$ cat src/rtl/fetch_unit.sv
// -----------------------------------------------------------------------------
// fetch_unit
//
// Purpose:
//   Instruction fetch stage. After reset it spends one BOOT cycle idle. It then
//   requests the word at PC from instruction memory (FETCH) and waits for the
//   acknowledge. Next it presents the word to decode (HOLD) until downstream
//   accepts it, and finally advances PC by 4 or by the branch offset.
//
// Parameters:
//   WIDTH     - instruction / address / immediate width
//   RESET_PC  - first fetch address after reset
//
// Ports:
//   clk          in   single clock, rising edge
//   rst          in   asynchronous active-low reset
//   PCsrc        in   1 = next PC is PC+ImmOp, 0 = PC+4 (used on handshake only)
//   ImmOp        in   sign-extended branch offset
//   imem_req     out  instruction-memory read request
//   imem_addr    out  byte address of the current request
//   imem_ack     in   imem_rdata valid this cycle (ignored unless requesting)
//   imem_rdata   in   fetched instruction word
//   instr        out  registered instruction for decode
//   instr_valid  out  instr is valid
//   instr_ready  in   downstream accepts instr this cycle
//   PC           out  address of the instruction on instr
//   misalign     out  sticky misaligned-branch-target flag
//
// Configuration:
//   `define FETCH_MISALIGN_CHECK_EN to stop in HALT when a handshake would load
//   a PC with bits [1:0] != 0. Without it the target is loaded unchecked and
//   misalign is tied to 0.
// -----------------------------------------------------------------------------
module fetch_unit #(
   parameter int               WIDTH    = 32,
   parameter logic [WIDTH-1:0] RESET_PC = '0
) (
   input  logic             clk,
   input  logic             rst,
   input  logic             PCsrc,
   input  logic [WIDTH-1:0] ImmOp,
   output logic             imem_req,
   output logic [WIDTH-1:0] imem_addr,
   input  logic             imem_ack,
   input  logic [WIDTH-1:0] imem_rdata,
   output logic [WIDTH-1:0] instr,
   output logic             instr_valid,
   input  logic             instr_ready,
   output logic [WIDTH-1:0] PC,
   output logic             misalign
);

   typedef enum logic [1:0] {
      S_BOOT,
      S_FETCH,
      S_HOLD,
      S_HALT
   } state_e;

   state_e           state_q;
   logic [WIDTH-1:0] pc_q;
   logic [WIDTH-1:0] instr_q;
   logic             req_q;
   logic             valid_q;
   logic [WIDTH-1:0] offset_d;
   logic [WIDTH-1:0] next_pc_d;

   // NOTE: every signal written here gets a value on every pass, so no latch is inferred.
   always_comb begin
      offset_d  = PCsrc ? ImmOp : WIDTH'(4);
      // Plain addition wraps modulo 2^WIDTH, which is the intended behaviour.
      next_pc_d = pc_q + offset_d;
   end

`ifdef FETCH_MISALIGN_CHECK_EN
   logic misalign_q;
`endif

   // NOTE: state registers use non-blocking assignments so every flop samples pre-edge values.
   always_ff @(posedge clk or negedge rst) begin
      if (!rst) begin
         // The asynchronous clear drops imem_req and instr_valid the moment reset
         // asserts. Any response still in flight is ignored, because BOOT does
         // not look at imem_ack.
         state_q    <= S_BOOT;
         pc_q       <= RESET_PC;
         instr_q    <= '0;
         req_q      <= 1'b0;
         valid_q    <= 1'b0;
`ifdef FETCH_MISALIGN_CHECK_EN
         misalign_q <= 1'b0;
`endif
      end else begin
         case (state_q)
            S_BOOT: begin
               state_q <= S_FETCH;
               req_q   <= 1'b1;
            end
            S_FETCH: begin
               if (imem_ack) begin
                  instr_q <= imem_rdata;
                  req_q   <= 1'b0;
                  valid_q <= 1'b1;
                  state_q <= S_HOLD;
               end
            end
            S_HOLD: begin
               // PCsrc/ImmOp matter only on this handshake edge.
               if (instr_ready) begin
                  valid_q <= 1'b0;
`ifdef FETCH_MISALIGN_CHECK_EN
                  if (next_pc_d[1:0] != 2'b00) begin
                     misalign_q <= 1'b1;
                     state_q    <= S_HALT;
                  end else begin
                     pc_q    <= next_pc_d;
                     req_q   <= 1'b1;
                     state_q <= S_FETCH;
                  end
`else
                  pc_q    <= next_pc_d;
                  req_q   <= 1'b1;
                  state_q <= S_FETCH;
`endif
               end
            end
            S_HALT: begin
               // Stuck until reset; req and valid are already low.
               state_q <= S_HALT;
            end
         endcase
      end
   end

   assign imem_req    = req_q;
   assign imem_addr   = pc_q;
   assign instr       = instr_q;
   assign instr_valid = valid_q;
   assign PC          = pc_q;

`ifdef FETCH_MISALIGN_CHECK_EN
   assign misalign = misalign_q;
`else
   assign misalign = 1'b0;
`endif

endmodule

$ cat config.mk
export PLATFORM = asap7
export DESIGN_NAME = fetch_unit
export DESIGN_NICKNAME = d
export VERILOG_FILES = /design/src/rtl/fetch_unit.sv
export SDC_FILE = /design/constraint.sdc
export NUM_CORES = 1
export LEC_CHECK = 0
export ABC_AREA = 1
export CORE_UTILIZATION = 60
export CORNER = BC
export CTS_BUF_LIST = BUFx8_ASAP7_75t_R
export DETAILED_ROUTE_END_ITERATION = 10
export DONT_BUFFER_PORTS = 1
export PLACE_DENSITY = 0.84
export SYNTH_ARGS = -nofsm -noshare
export SYNTH_HDL_FRONTEND = slang
export SYNTH_SLANG_ARGS = --single-unit
$ cat constraint.sdc
# times in ps, capacitances in fF
create_clock -name clk -period 490 [get_ports clk]
set_input_delay 24.5 -clock clk [delete_from_list [all_inputs] [get_ports clk]]
set_output_delay 24.5 -clock clk [all_outputs]
set_load 0.5 [all_outputs]
# Yosys cells after proc, flatten, opt, wreduce, memory -nomap -nowiden
# Index checks and enable logic that the tools add are counted.
[classes]
n_addsub = 1
eq_ne = 5
n_mux = 10
reduce_logical = 8
[op_table]
columns = ["operator", "count"]
rows = [
  ["$add 32x32->32", 1],
  ["$mux 32", 1],
  ["$pmux 2 s4", 1],
  ["$reduce_and 2->1", 3],
  ["$reduce_and 3->1", 2],
  ["$eq 2x2->1 const B", 2],
  ["$mux 1", 4],
  ["$mux 2", 2],
  ["$ne 2x2->1 const B", 2],
  ["$pmux 1 s3", 1],
  ["$reduce_bool 3->1", 1],
  ["$eq 2x1->1 const B", 1],
  ["$logic_not 2->1", 1],
  ["$pmux 1 s2", 1],
  ["$reduce_bool 2->1", 1],
]
[word_totals]
regBits = 68
inputBits = 69

# Longest topological paths before layout
# Gate-level depths: netlist (run 1).
[logic_depth]
word_depth = 3
mapped_depth = 14

# Worst setup path before layout (run 1)
# No wires, ideal clock.
[synth_timing]
path_kind = "reg-to-reg"
start = "register pc_q[0], in the netlist PC[0]"
end = "register pc_q[28], in the netlist PC[28]"
setup_ps = 15.4
arrival_time_ps = 226.6
setup_slack_ps = 248.0
stages_incl_launch_ff = 11
n_path_buf = 0
cell_sequence = "DFFASRHQNx1 INVx1 NAND3x1 FAx1 OAI21x1 AOI21x1 AND3x1 OAI21x1 NAND2x1 XOR2x2 OAI21x1"
[synth_via]
elab_chain_cells = 1
[synth_rtl]
columns = ["element", "line", "source"]
rows = [
  ["start: declaration", "61", "logic [WIDTH-1:0] pc_q;"],
  ["start signal: assignment", "121", "pc_q <= next_pc_d;"],
  ["$add 32x32->32", "72", "next_pc_d = pc_q + offset_d;"],
]
# Every way passes these cells.
# A chain may end at the register's enable or synchronous reset.

# Worst setup path after layout (run 1)
[layout_timing]
start = "register state_q[1]"
end = "register pc_q[0], in the netlist PC[0]"
[layout_via]
elab_chain_cells = 2
[layout_rtl]
columns = ["element", "line", "source"]
rows = [
  ["start: declaration", "60", "state_e state_q;"],
  ["start signal: assignment", "85", "state_q <= S_BOOT;"],
  ["start signal: assignment", "96", "state_q <= S_FETCH;"],
  ["start signal: assignment", "104", "state_q <= S_HOLD;"],
  ["$eq 2x2->1", "94", "case (state_q)"],
  ["$reduce_and 2->1 (no line)", "--", ""],
]
# Every way passes these cells.

==> results.md, run 1 <==
- Min-Delay Path Class: in -> reg
- Crit-path slowest cell: INVx1
- Commonest non-fill, non-tap cell in the layout: INVx1
- Starting Density: 0.610
- Residual DRC: 0
- CP Buf/Inv Count: 3
- Vias in the first global route: 6905
- Final Cycle Share: 0.635
- Share of layout cells above drive strength 1: 0.237
- Crit path largest cell delay: 105 ps
- Mapped Avg Cell Area: 0.118 sq um
- CTS resizes: 0
- Cell variety after synth: 32
- Pre-CTS WS: 192 ps
- Pwr Density: 17000 mW/mm^2
- Critical Path Start Type: flop
- Routed wire per std cell: 1.92 um
- Clock skew: 2.11 ps
- Ant diodes: 0
- Final wirelength: 2040 um
- Nets@finish: 1035
- Power, Total: 1.90 mW
- CTS Buffer Depth: 2
- Status: finished, final reports clean
- CP endpoint kind: flop
- Post-CTS Setup Inserts: 0
- Core Area: 169 sq um
- Adder-Cell Fraction of Synth Area: 0.00198
- Die Area: 229 sq um
- Io pins: 168
- Critical-path maximum fanout: 44
- Main combinational cell family by area after synthesis: simple AND/OR/NAND/NOR gates
- Xor/xnor share of the synthesized area: 0.107
- Crit path from: state_q[1]$_DFFE_PN0P_
- Final ANT Viol Nets: 0
- Non-Filler Instances: 1065
- Fraction of registers with async set/reset: 1.00
- Final Worst Setup Slack: 179 ps
- YS warnings: 1
- Flop and latch count out of synthesis: 68
- CTS Buf Count: 9
- Crit Reg-Reg Startpoint: state_q[1]$_DFFE_PN0P_
- Dpl cells: 983
- Hpwl dp: 1580 um
- P_leak: 62.5 nW
- Max transition margin: 0.266
- GRT Total Usage: 0.111
- Max-cap viol count: 0
- Post-route core utilization: 0.659
- Crit Path Class: reg -> reg
- Hold_ws: 4.17 ps
- Ys flop type: DFFASRHQNx1
- CTS root buffer: BUFx8
- PortBufs: 0
- Setup TNS: 0 ps
- Seq/Total Area, Yosys: 0.250
- Critical path depth: 6
- Mapped Area: 103 sq um
- Clk Latency, worst-skew pair: 41 ps
- Fin. Hold Viols: 0
- Min-Delay Path Depth: 3
- Clk sinks: 68
- Post-Syn Instances: 872
- Drt first pass iters: 3
- Crit-path leading delay family: buffers and inverters
- Register area: 25.8 sq um
- RSZ-0062 raised after global routing: false
- Area of the multi-input gates: 66.3 sq um
- Complex-gate fraction of the synthesized area: 0.243
- FF-to-FF path depth: 6
- Global-route wire length before repair: 3280 um
- Die W: 15.1 um
- Pin count of the biggest net entering global routing: 69
- Critical path's most frequent cell: INVx1
- Worst-path cell chain: INVx1 > AND3x1 > BUFx3 > INVx1 > NOR2x1 > XOR2x2
- # H-tree levels: 3
- Crit path time final: 311 ps
- CTS tree: done
- Crit path required time: 518 ps
- Initial drt markers: 97
- Worst VDD drop: 3.89 mV
- Vias per Instance: 6.69
- Tightest Pin Transition: 235 ps
- Hold path start: ImmOp[0]
- Clock-pin slew on the worst setup and hold paths: 12 ps
- Slew Viols, Final: 0
- Finished layout cell area: 112 sq um
- Fmax: 3210 MHz
- Die Height: 15.1 um
- Commonest non-fill, non-tap cells in the layout: 138 x INVx1, 122 x NOR2x1, 112 x NAND2x1
- Std cell rows: 48
- Post-DP Area: 105 sq um
- Crit path DAT: 339 ps
- Via Count: 7128
- P&R area growth vs syn: 8.02%
- Simple-gate share of the synthesized area: 0.290
- RePlAce Congestion: 0.573
- # setup viols final: 0
- Total grt overflow: 0
- Fillers: 910
-- routing by layer --
layer,routed length (um),global-route usage,part of all wire
M4,280,0.0511,0.14
M6,1,0,0.00049
M2,696,0.239,0.34
M5,60,0.0247,0.029
M3,1000,0.228,0.49
M7,0,0,0
-- state kept, by name, summed over array words and instances (netlist names) --
signal / flops
instr_valid: 1
instr: 32
PC: 32
state_q: 2
imem_req: 1
-- cells in the mapped netlist, types with 3 or more instances --
library cell / count / share of area
INVx1: 138 / 0.058
NOR2x1: 122 / 0.10
NAND2x1: 112 / 0.095
OAI21x1: 96 / 0.11
AOI21x1: 70 / 0.079
DFFASRHQNx1: 68 / 0.25
XOR2x2: 67 / 0.10
BUFx2: 49 / 0.035
AO21x1: 47 / 0.040
NAND2x2: 26 / 0.037
NOR2x2: 21 / 0.030
OA21x2: 9 / 0.0089
INVx2: 8 / 0.0045
AND2x2: 7 / 0.0059
NOR3x1: 6 / 0.0093
OR2x2: 5 / 0.0042
AND3x1: 4 / 0.0034
BUFx12f: 3 / 0.0076
-- kinds of logic (layout without fill, tap and decap cells) --
| group | count (synthesis) | in the layout |
|---|---|---|
| xor gates and xnor gates | 69 | 69 |
| DFF | 68 | 68 |
| AOI/OAI and AO/OA | 227 | 227 |
| and+or+nand+nor | 305 | 305 |
| buffers and inverters | 200 | 230 |
| other | 2 | 69 |
| adders and majority gates | 1 | 1 |
-- path summary, 6_finish.rpt --
kind | endpoint | slack [ps]
worst max-delay path | PC[0]$_DFFE_PN0P_ | 179
worst min-delay path | PC[0]$_DFFE_PN0P_ | 4
worst max register to register | PC[0]$_DFFE_PN0P_ | 179
worst min register to register | PC[3]$_DFFE_PN0P_ | 46
max in group asynchronous | PC[0]$_DFFE_PN0P_ | 414
min in group asynchronous | instr[25]$_DFFE_PN0P_ | 27
-- report_power, final --
group | switching (mW) | internal [mW] | leakage [nW]
clock network | 0.0894 | 0.0898 | 1.73
registers | 0.129 | 0.368 | 7.95
logic | 0.690 | 0.532 | 52.8
-- what timing repair did --
action,CTS,global route
hold buffers,66,1
hold endpoints to repair,101,1
endpoints found under the setup margin,0,0
-- worst min-delay path, cell delays in order --
cell	delay (ps)
NAND2x1	5
NOR2x1	8
XOR2x2	19
-- area by class of cell --
type,count,share of cell area
timing repair buffer,68,0.0446
multi-input combinational,602,0.595
tie,69,0.0271
clock buffer,9,0.0141
clock inverter,6,0.00444
inverter,147,0.0590
sequential,68,0.231
tap,96,0.0251
(Power assumes the default switching activity.)
==> inputs of run 2 (changes only) <==
Settings changed: ABC_AREA 1 to 0, CORE_UTILIZATION 60 to 59, PLACE_DENSITY 0.84 to 0.86.
Clock period 490 ps to 281 ps, I/O delays scaled along.
==> run 2 against run 1 <==
- the run now ends with setup timing unresolved
- sequential power is 61% higher
- synthesized cell count fell by 8.5%
- routed wire length grew 10%
- register-to-register slack worse by 190 ps
- area after synthesis decreased by 5.1%
- critical path type unchanged
- critical endpoint is now PC[22]$_DFFE_PN0P_
- largest cell class unchanged
==> results.md, run 2 <==
- Final Cycle Share: 1.03 (+0.394)
- Worst-path cell chain: OR3x1 > FAx1 > INVx1 > OA21x2 > AOI221x1 > AO32x1 > AO211x2 > AND3x1 > AOI211x1 > OR3x1 > XNOR2x2
- Crit path time final: 289 ps (-22.1 ps)
- RePlAce Congestion: 0.577 (+0.68%)
- CP endpoint kind: flop
- WL M2: 771 um (+11%)
- Power, Total: 2.79 mW (+47%)
- RSZ-0062 raised after global routing: true
- Net Sw Frac: 0.378 (-0.101)
- Comb power frac: 0.594 (-0.050)
- Cell variety after synth: 47 (+47%)
- Critical-path maximum fanout: 4 (-91%)
- Die Area: 222 sq um (-3.1%)
- Clk sinks: 68 (unchanged)
- Nets@finish: 1029 (-0.58%)
- M4 wire length: 281 um (+0.36%)
- Crit-path leading delay family: compound AO/OA/AOI/OAI gates
- Core Area: 163 sq um (-3.7%)
- CTS Buf Count: 9 (unchanged)
- Pin count of the biggest net entering global routing: 133 (+93%)
- Max transition margin: 0.202 (-0.0632)
- # setup viols final: 6 (+6)
- Die W: 14.9 um (-1.5%)
- Slew Viols, Final: 0 (unchanged)
- Int Pwr: 1.73 mW (+75%)
- CTS Buffer Depth: 2 (unchanged)
- Final wirelength: 2250 um (+10%)
- Min-Delay Path Class: in -> reg
- Crit-path slowest cell: DFFASRHQNx1
- Critical path's most frequent cell: OR3x1
- Pwr Density: 24700 mW/mm^2 (+45%)
- Io pins: 168 (unchanged)
- Vias per Instance: 7.54 (+13%)
- Global-route wire length before repair: 3540 um (+7.8%)
- Sequential Power Share: 0.287 (+0.025)
- Final Worst Setup Slack: -8.12 ps (-187 ps)
- Net Sw Power: 1.05 mW (+16%)
- Via Count: 7980 (+12%)
- Leading area contributor after synthesis: DFFASRHQNx1
- Post-DP Area: 101 sq um (-3.7%)
- Post-Syn Instances: 798 (-8.5%)
- Flop and latch count out of synthesis: 68 (unchanged)
- Critical Path Start Type: flop
- YS warnings: 1 (unchanged)
- Routed wire per std cell: 2.12 um (+11%)
- M3 wire len: 1110 um (+10%)
- Fraction of registers with async set/reset: 1.00 (unchanged)
- Residual DRC: 0 (unchanged)
- Failing checks: setup timing
- Share of layout cells above drive strength 1: 0.442 (+0.205)
- Drt first pass iters: 4 (+1)
- Starting Density: 0.601 (-0.00902)
- Tightest Pin Transition: 255 ps (+20.2 ps)
- Max-cap viol count: 0 (unchanged)
- Ys flop type: DFFASRHQNx1
- Die Height: 14.9 um (-1.5%)
- Clock skew: 2.89 ps (+0.772 ps)
- Initial drt markers: 262 (+170%)
- Final ANT Viol Nets: 0 (unchanged)
- Clock network power share: 0.119 (+0.025)
- # H-tree levels: 3 (unchanged)
- Vias in the first global route: 7179 (+4.0%)
- Commonest non-fill, non-tap cell in the layout: BUFx2
- Clk Latency, worst-skew pair: 42 ps (about the same)
- Total grt overflow: 0 (unchanged)
- Fillers: 777 (-15%)
- Ant diodes: 0 (unchanged)
- Hpwl dp: 1530 um (-3.4%)
- Crit path DAT: 316 ps (-23 ps)
- Mapped Avg Cell Area: 0.123 sq um (+3.7%)
- Crit path required time: 308 ps (-210 ps)
- Seq/Total Area, Yosys: 0.263 (+0.0135)
- Fin. Hold Viols: 0 (unchanged)
- Crit path largest cell delay: 43 ps (-62 ps)
- Most frequent cell after synthesis: AND2x2
- PortBufs: 0 (unchanged)
- CTS root buffer: BUFx8
- CTS tree: done
- Top cells by area, synth: DFFASRHQNx1 26%, XNOR2x2 7.9%, AND2x2 7.2%
- Crit Path Class: reg -> reg
- Top-area cell type share of the netlist area: 0.263 (+0.0135)
- Worst VDD drop: 5.99 mV (+54%)
- Fmax: 3460 MHz (+7.6%)
- Clock-pin slew on the worst setup and hold paths: 13 ps (about the same)
- P&R area growth vs syn: 15.2%
- CP Buf/Inv Count: 1 (-2)
- P_leak: 67.5 nW (+8.0%)
- Mapped Area: 98.0 sq um (-5.1%)
- Std cell rows: 47 (-2.1%)
- Commonest non-fill, non-tap cells in the layout: 113 x BUFx2, 81 x AND2x2, 75 x INVx1
- Post-synth top cells: 81 x AND2x2, 75 x INVx1, 68 x BUFx2, 68 x DFFASRHQNx1, 62 x AO21x1
- GRT Total Usage: 0.121 (+0.00949)
- Status: finished with violations
- Finished layout cell area: 113 sq um (+1.2%)
## run 2: cells by family after synthesis
kind of cell | Yosys count | share of synthesized area
DFF | 68 | 0.263
xor gates and xnor gates | 61 | 0.101
and+or+nand+nor | 259 | 0.239
adders and majority gates | 12 | 0.0168
AOI/OAI and AO/OA | 232 | 0.273
buffers and inverters | 164 | 0.106
other | 2 | 0.000893
## run 2: through the flow
| step | worst slack (ps) | TNS [ps] | hold WS, ps | cells | util |
|---|---|---|---|---|---|
| finish | -8.12 | -31.6 | 3.08 | 1058 | 0.692 |
| global route | -14.3 | -97.8 | 1.85 | 1058 | 0.692 |
| CTS | -5.92 | -23.2 | 0.110 | 1048 | 0.686 |
| detailed placement | -10.6 | -61.4 | 0.140 | 916 | 0.618 |
| global placement | -6.58 | -29.1 | 0.468 | 916 | 0.618 |
| floorplan | -37.9 | -341 | -2.85 | 865 | - |
## run 2: repair_timing
action / 4_1_cts / 5_1_grt
hold buffers: 112 / 1
pin swaps: 4 / 28
setup buffers: 4 / 9
resized for setup: 0 / 2
setup endpoints to repair: 11 / 19
endpoints found under the hold margin: 111 / 1
## run 2: worst min-delay path, cell delays in order
cell     delay (ps)
AO221x1          18
OAI21x1           5
XNOR2x2          17
## run 2: cell type report
| type | count | area, sq um | share of cell area |
|---|---|---|---|
| clock inverters | 7 | 1.09 | 0.00969 |
| flip-flops and latches | 68 | 25.8 | 0.228 |
| inverters | 80 | 3.59 | 0.0318 |
| tie cells | 69 | 3.02 | 0.0268 |
| well taps | 94 | 2.74 | 0.0243 |
| clock buffers | 9 | 1.57 | 0.0140 |
| repair buffers | 167 | 13.2 | 0.117 |
| multi-input cells | 564 | 61.8 | 0.548 |
## run 2: worst paths after layout
check / slack, ps / end / cells after the start / from
min reg2reg: 40 / imem_req$_DFFE_PN0P_ / 1 / imem_req$_DFFE_PN0P_
max reg2reg: -8 / PC[22]$_DFFE_PN0P_ / 11 / PC[0]$_DFFE_PN0P_
max in group asynchronous: 208 / instr[8]$_DFFE_PN0P_ / 1 / rst
max: -8 / PC[22]$_DFFE_PN0P_ / 11 / PC[0]$_DFFE_PN0P_
min: 3 / PC[27]$_DFFE_PN0P_ / 3 / ImmOp[27]
min in group asynchronous: 12 / PC[17]$_DFFE_PN0P_ / 1 / rst
## run 2: per-layer routing
| metal | share of wire | GRT usage |
|---|---|---|
| M6 | 0 | 0 |
| M4 | 0.13 | 0.0360 |
| M3 | 0.49 | 0.247 |
| M7 | 0 | 0 |
| M5 | 0.039 | 0.0352 |
| M2 | 0.34 | 0.271 |
## run 2: power groups by stage
| stage | sequential [mW] | combinational (mW) | clock [mW] |
|---|---|---|---|
| 2_1_floorplan | 0.790 | 1.34 | 0 |
| 3_3_place_gp | 0.797 | 1.45 | 0 |
| 3_5_place_dp | 0.800 | 1.46 | 0 |
| 4_1_cts | 0.794 | 1.61 | 0.336 |
| 5_1_grt | 0.812 | 1.72 | 0.349 |
| 6_report | 0.800 | 1.66 | 0.332 |
==> inputs of run 3 (changes only) <==
Settings changed: RECOVER_POWER set to 100.
==> run 3 against run 2 <==
- the flow still finishes with violations (setup timing)
- routed wire length about the same
- via count decreased by 0.74%
- utilization decreased by 0.21 points
- design area decreased by 0.31%
- critical path depth unchanged
- worst hold slack improved by 0.25 ps
- register-to-register slack about the same
- sequential share of layout area increased by 0.071 points
==> results.md, run 3 (synthesis gave the netlist of run 2 again) <==
- Global-route wire length before repair: 3540 um (unchanged)
- Fin. Hold Viols: 0 (unchanged)
- Layer with the highest usage: M2
- Status: finished with violations
- Fmax: 3450 MHz (-0.20%)
- Total grt overflow: 0 (unchanged)
- Int Pwr: 1.72 mW (-0.81%)
- Finished layout cell area: 112 sq um (-0.31%)
- M4 wire length: 285 um (+1.4%)
- P_leak: 66.8 nW (-0.95%)
- Die Height: 14.9 um (unchanged)
- CTS Buf Count: 9 (unchanged)
- Tightest Pin Transition: 259 ps (+4.14 ps)
- Routed wire per std cell: 2.12 um (about the same)
- M3 wire len: 1100 um (-0.54%)
- M2 Use GR: 0.271 (unchanged)
- Final ANT Viol Nets: 0 (unchanged)
- Worst VDD drop: 5.98 mV (-0.11%)
- Hold path start: ImmOp[16]
- # H-tree levels: 3 (unchanged)
- GRT Total Usage: 0.121 (unchanged)
- Failing checks: setup timing
- CTS root buffer: BUFx8
- Io pins: 168 (unchanged)
- GR Util M4: 0.0360 (unchanged)
- Worst-path cell chain: OR3x1 > FAx1 > INVx1 > OA21x2 > AOI221x1 > AO32x1 > AO211x2 > AND3x1 > AOI211x1 > OR3x1 > XNOR2x2
- Die Area: 222 sq um (unchanged)
- CTS tree: done
- CP Buf/Inv Count: 1 (unchanged)
- Final Worst Setup Slack: -8.70 ps (-0.578 ps)
- CTS Buffer Depth: 2 (unchanged)
- Initial drt markers: 273 (+4.2%)
- Hold endpoint: PC[16]$_DFFE_PN0P_
- # setup viols final: 8 (+2)
- WL M2: 769 um (-0.26%)
- Core Area: 163 sq um (unchanged)
- Critical path depth: 11 (unchanged)
- PortBufs: 0 (unchanged)
- M3 Use GR: 0.247 (unchanged)
- Crit path largest cell delay: 43 ps (about the same)
- Crit-path slowest cell: DFFASRHQNx1
- Commonest non-fill, non-tap cells in the layout: 129 x BUFx2, 81 x AND2x2, 78 x INVx1
- RSZ-0062 raised after global routing: true
- Vias in the first global route: 7179 (unchanged)
- Net Sw Frac: 0.379 (+0.00124)
- Ant diodes: 0 (unchanged)
- Clock skew: 2.60 ps (-0.284 ps)
- Hpwl dp: 1530 um (unchanged)
- Sequential Power Share: 0.288 (about the same)
- Min-Delay Path Depth: 4 (+1)
- Clk Latency, worst-skew pair: 41 ps (about the same)
- Post-route core utilization: 0.690 (-0.00215)
- FF-to-FF path depth: 11 (unchanged)
- Setup TNS: -33.5 ps (-1.95 ps)
- Residual DRC: 0 (unchanged)
- Min-Delay Path Class: in -> reg
- Crit path time final: 290 ps (+0.578 ps)
- Final Cycle Share: 1.03 (+0.00206)
- Crit Path Class: reg -> reg
- Commonest non-fill, non-tap cell in the layout: BUFx2
- Die W: 14.9 um (unchanged)
- Nets@finish: 1029 (unchanged)
- Drt first pass iters: 5 (+1)
- Crit-path leading delay family: compound AO/OA/AOI/OAI gates
- Critical Path Start Type: flop
- Clock network power share: 0.120 (about the same)
- Crit Reg-Reg Startpoint: PC[0]$_DFFE_PN0P_
- Slew Viols, Final: 0 (unchanged)
- R2R Path End: PC[22]$_DFFE_PN0P_
- RePlAce Congestion: 0.577 (unchanged)
- Vias per Instance: 7.49 (-0.74%)
- Setup slack, reg-to-reg: -9 ps (about the same)
- Post-DP Area: 101 sq um (unchanged)
- Hold_ws: 3.33 ps (+0.252 ps)
- Net Sw Power: 1.05 mW (-0.29%)
- Max transition margin: 0.189 (-0.0129)
- Final wirelength: 2250 um (about the same)
- Starting Density: 0.601 (unchanged)
- Share of layout cells above drive strength 1: 0.438 (-0.00415)
- Clk sinks: 68 (unchanged)
- Via Count: 7921 (-0.74%)
- P&R area growth vs syn: 14.8%
- Clock-pin slew on the worst setup and hold paths: 14 ps (about the same)
- Comb power frac: 0.592 (-0.002)
- CP endpoint kind: flop
- Pwr Density: 24600 mW/mm^2 (-0.31%)
- Crit path required time: 308 ps (about the same)
- Critical-path maximum fanout: 4 (unchanged)
- Pin count of the biggest net entering global routing: 133 (unchanged)
- Crit path DAT: 317 ps (about the same)
- Max-cap viol count: 0 (unchanged)
- Std cell rows: 47 (unchanged)
- Critical path's most frequent cell: OR3x1
## run 3: layer usage
metal,share of wire,up-vias
M3,0.49,594
M2,0.34,4239
M7,0,-
M6,0,0
M5,0.041,0
M4,0.13,130
M1,-,2958
## run 3: worst max path at each step
stage	endpoint	slack, ps	from
floorplan	PC[16]$_DFFE_PN0P_	-38	PCsrc
global placement	PC[20]$_DFFE_PN0P_	-7	PC[0]$_DFFE_PN0P_
detailed placement	PC[20]$_DFFE_PN0P_	-11	PCsrc
CTS	PC[14]$_DFFE_PN0P_	-6	PC[0]$_DFFE_PN0P_
global route	PC[14]$_DFFE_PN0P_	-14	PC[0]$_DFFE_PN0P_
finish	PC[22]$_DFFE_PN0P_	-9	PC[0]$_DFFE_PN0P_
## run 3: power groups by stage
stage,Sequential (mW),Clock (mW),Combinational (mW)
2_1_floorplan,0.790,0,1.34
3_3_place_gp,0.797,0,1.45
3_5_place_dp,0.800,0,1.46
4_1_cts,0.794,0.336,1.61
5_1_grt,0.810,0.349,1.71
6_report,0.798,0.333,1.64
## run 3: worst register-to-register path: stages (launching register included)
cell and delay (ps):
DFFASRHQNx1 43, OR3x1 26, FAx1 21, INVx1 18
OA21x2 20, AOI221x1 15, AO32x1 30, AO211x2 27
AND3x1 22, AOI211x1 9, OR3x1 25, XNOR2x2 21
## run 3: metrics by stage
step	setup slack [ps]	std cells	total power [mW]
finish	-8.70	1058	2.77
global route	-14.3	1058	2.87
CTS	-5.92	1048	2.74
detailed placement	-10.6	916	2.26
global placement	-6.58	916	2.24
floorplan	-37.9	865	2.13
## run 3: cell type report
cell class	count	area (sq um)
Multi-Input combinational cell	564	61.8
Fill cell	790	50.6
Sequential cell	68	25.8
Timing Repair Buffer	167	12.9
Inverter	80	3.54
Tie cell	69	3.02
Tap cell	94	2.74
Clock buffer	9	1.57
Clock inverter	7	1.09
## run 3: repair_timing
action | 4_1_cts | 5_1_grt
hold buffers | 112 | 1
endpoints found under the hold margin | 111 | 1
pin swaps | 4 | 28
endpoints found under the setup margin | 11 | 19
gates resized for setup | 0 | 2
setup buffers | 4 | 9
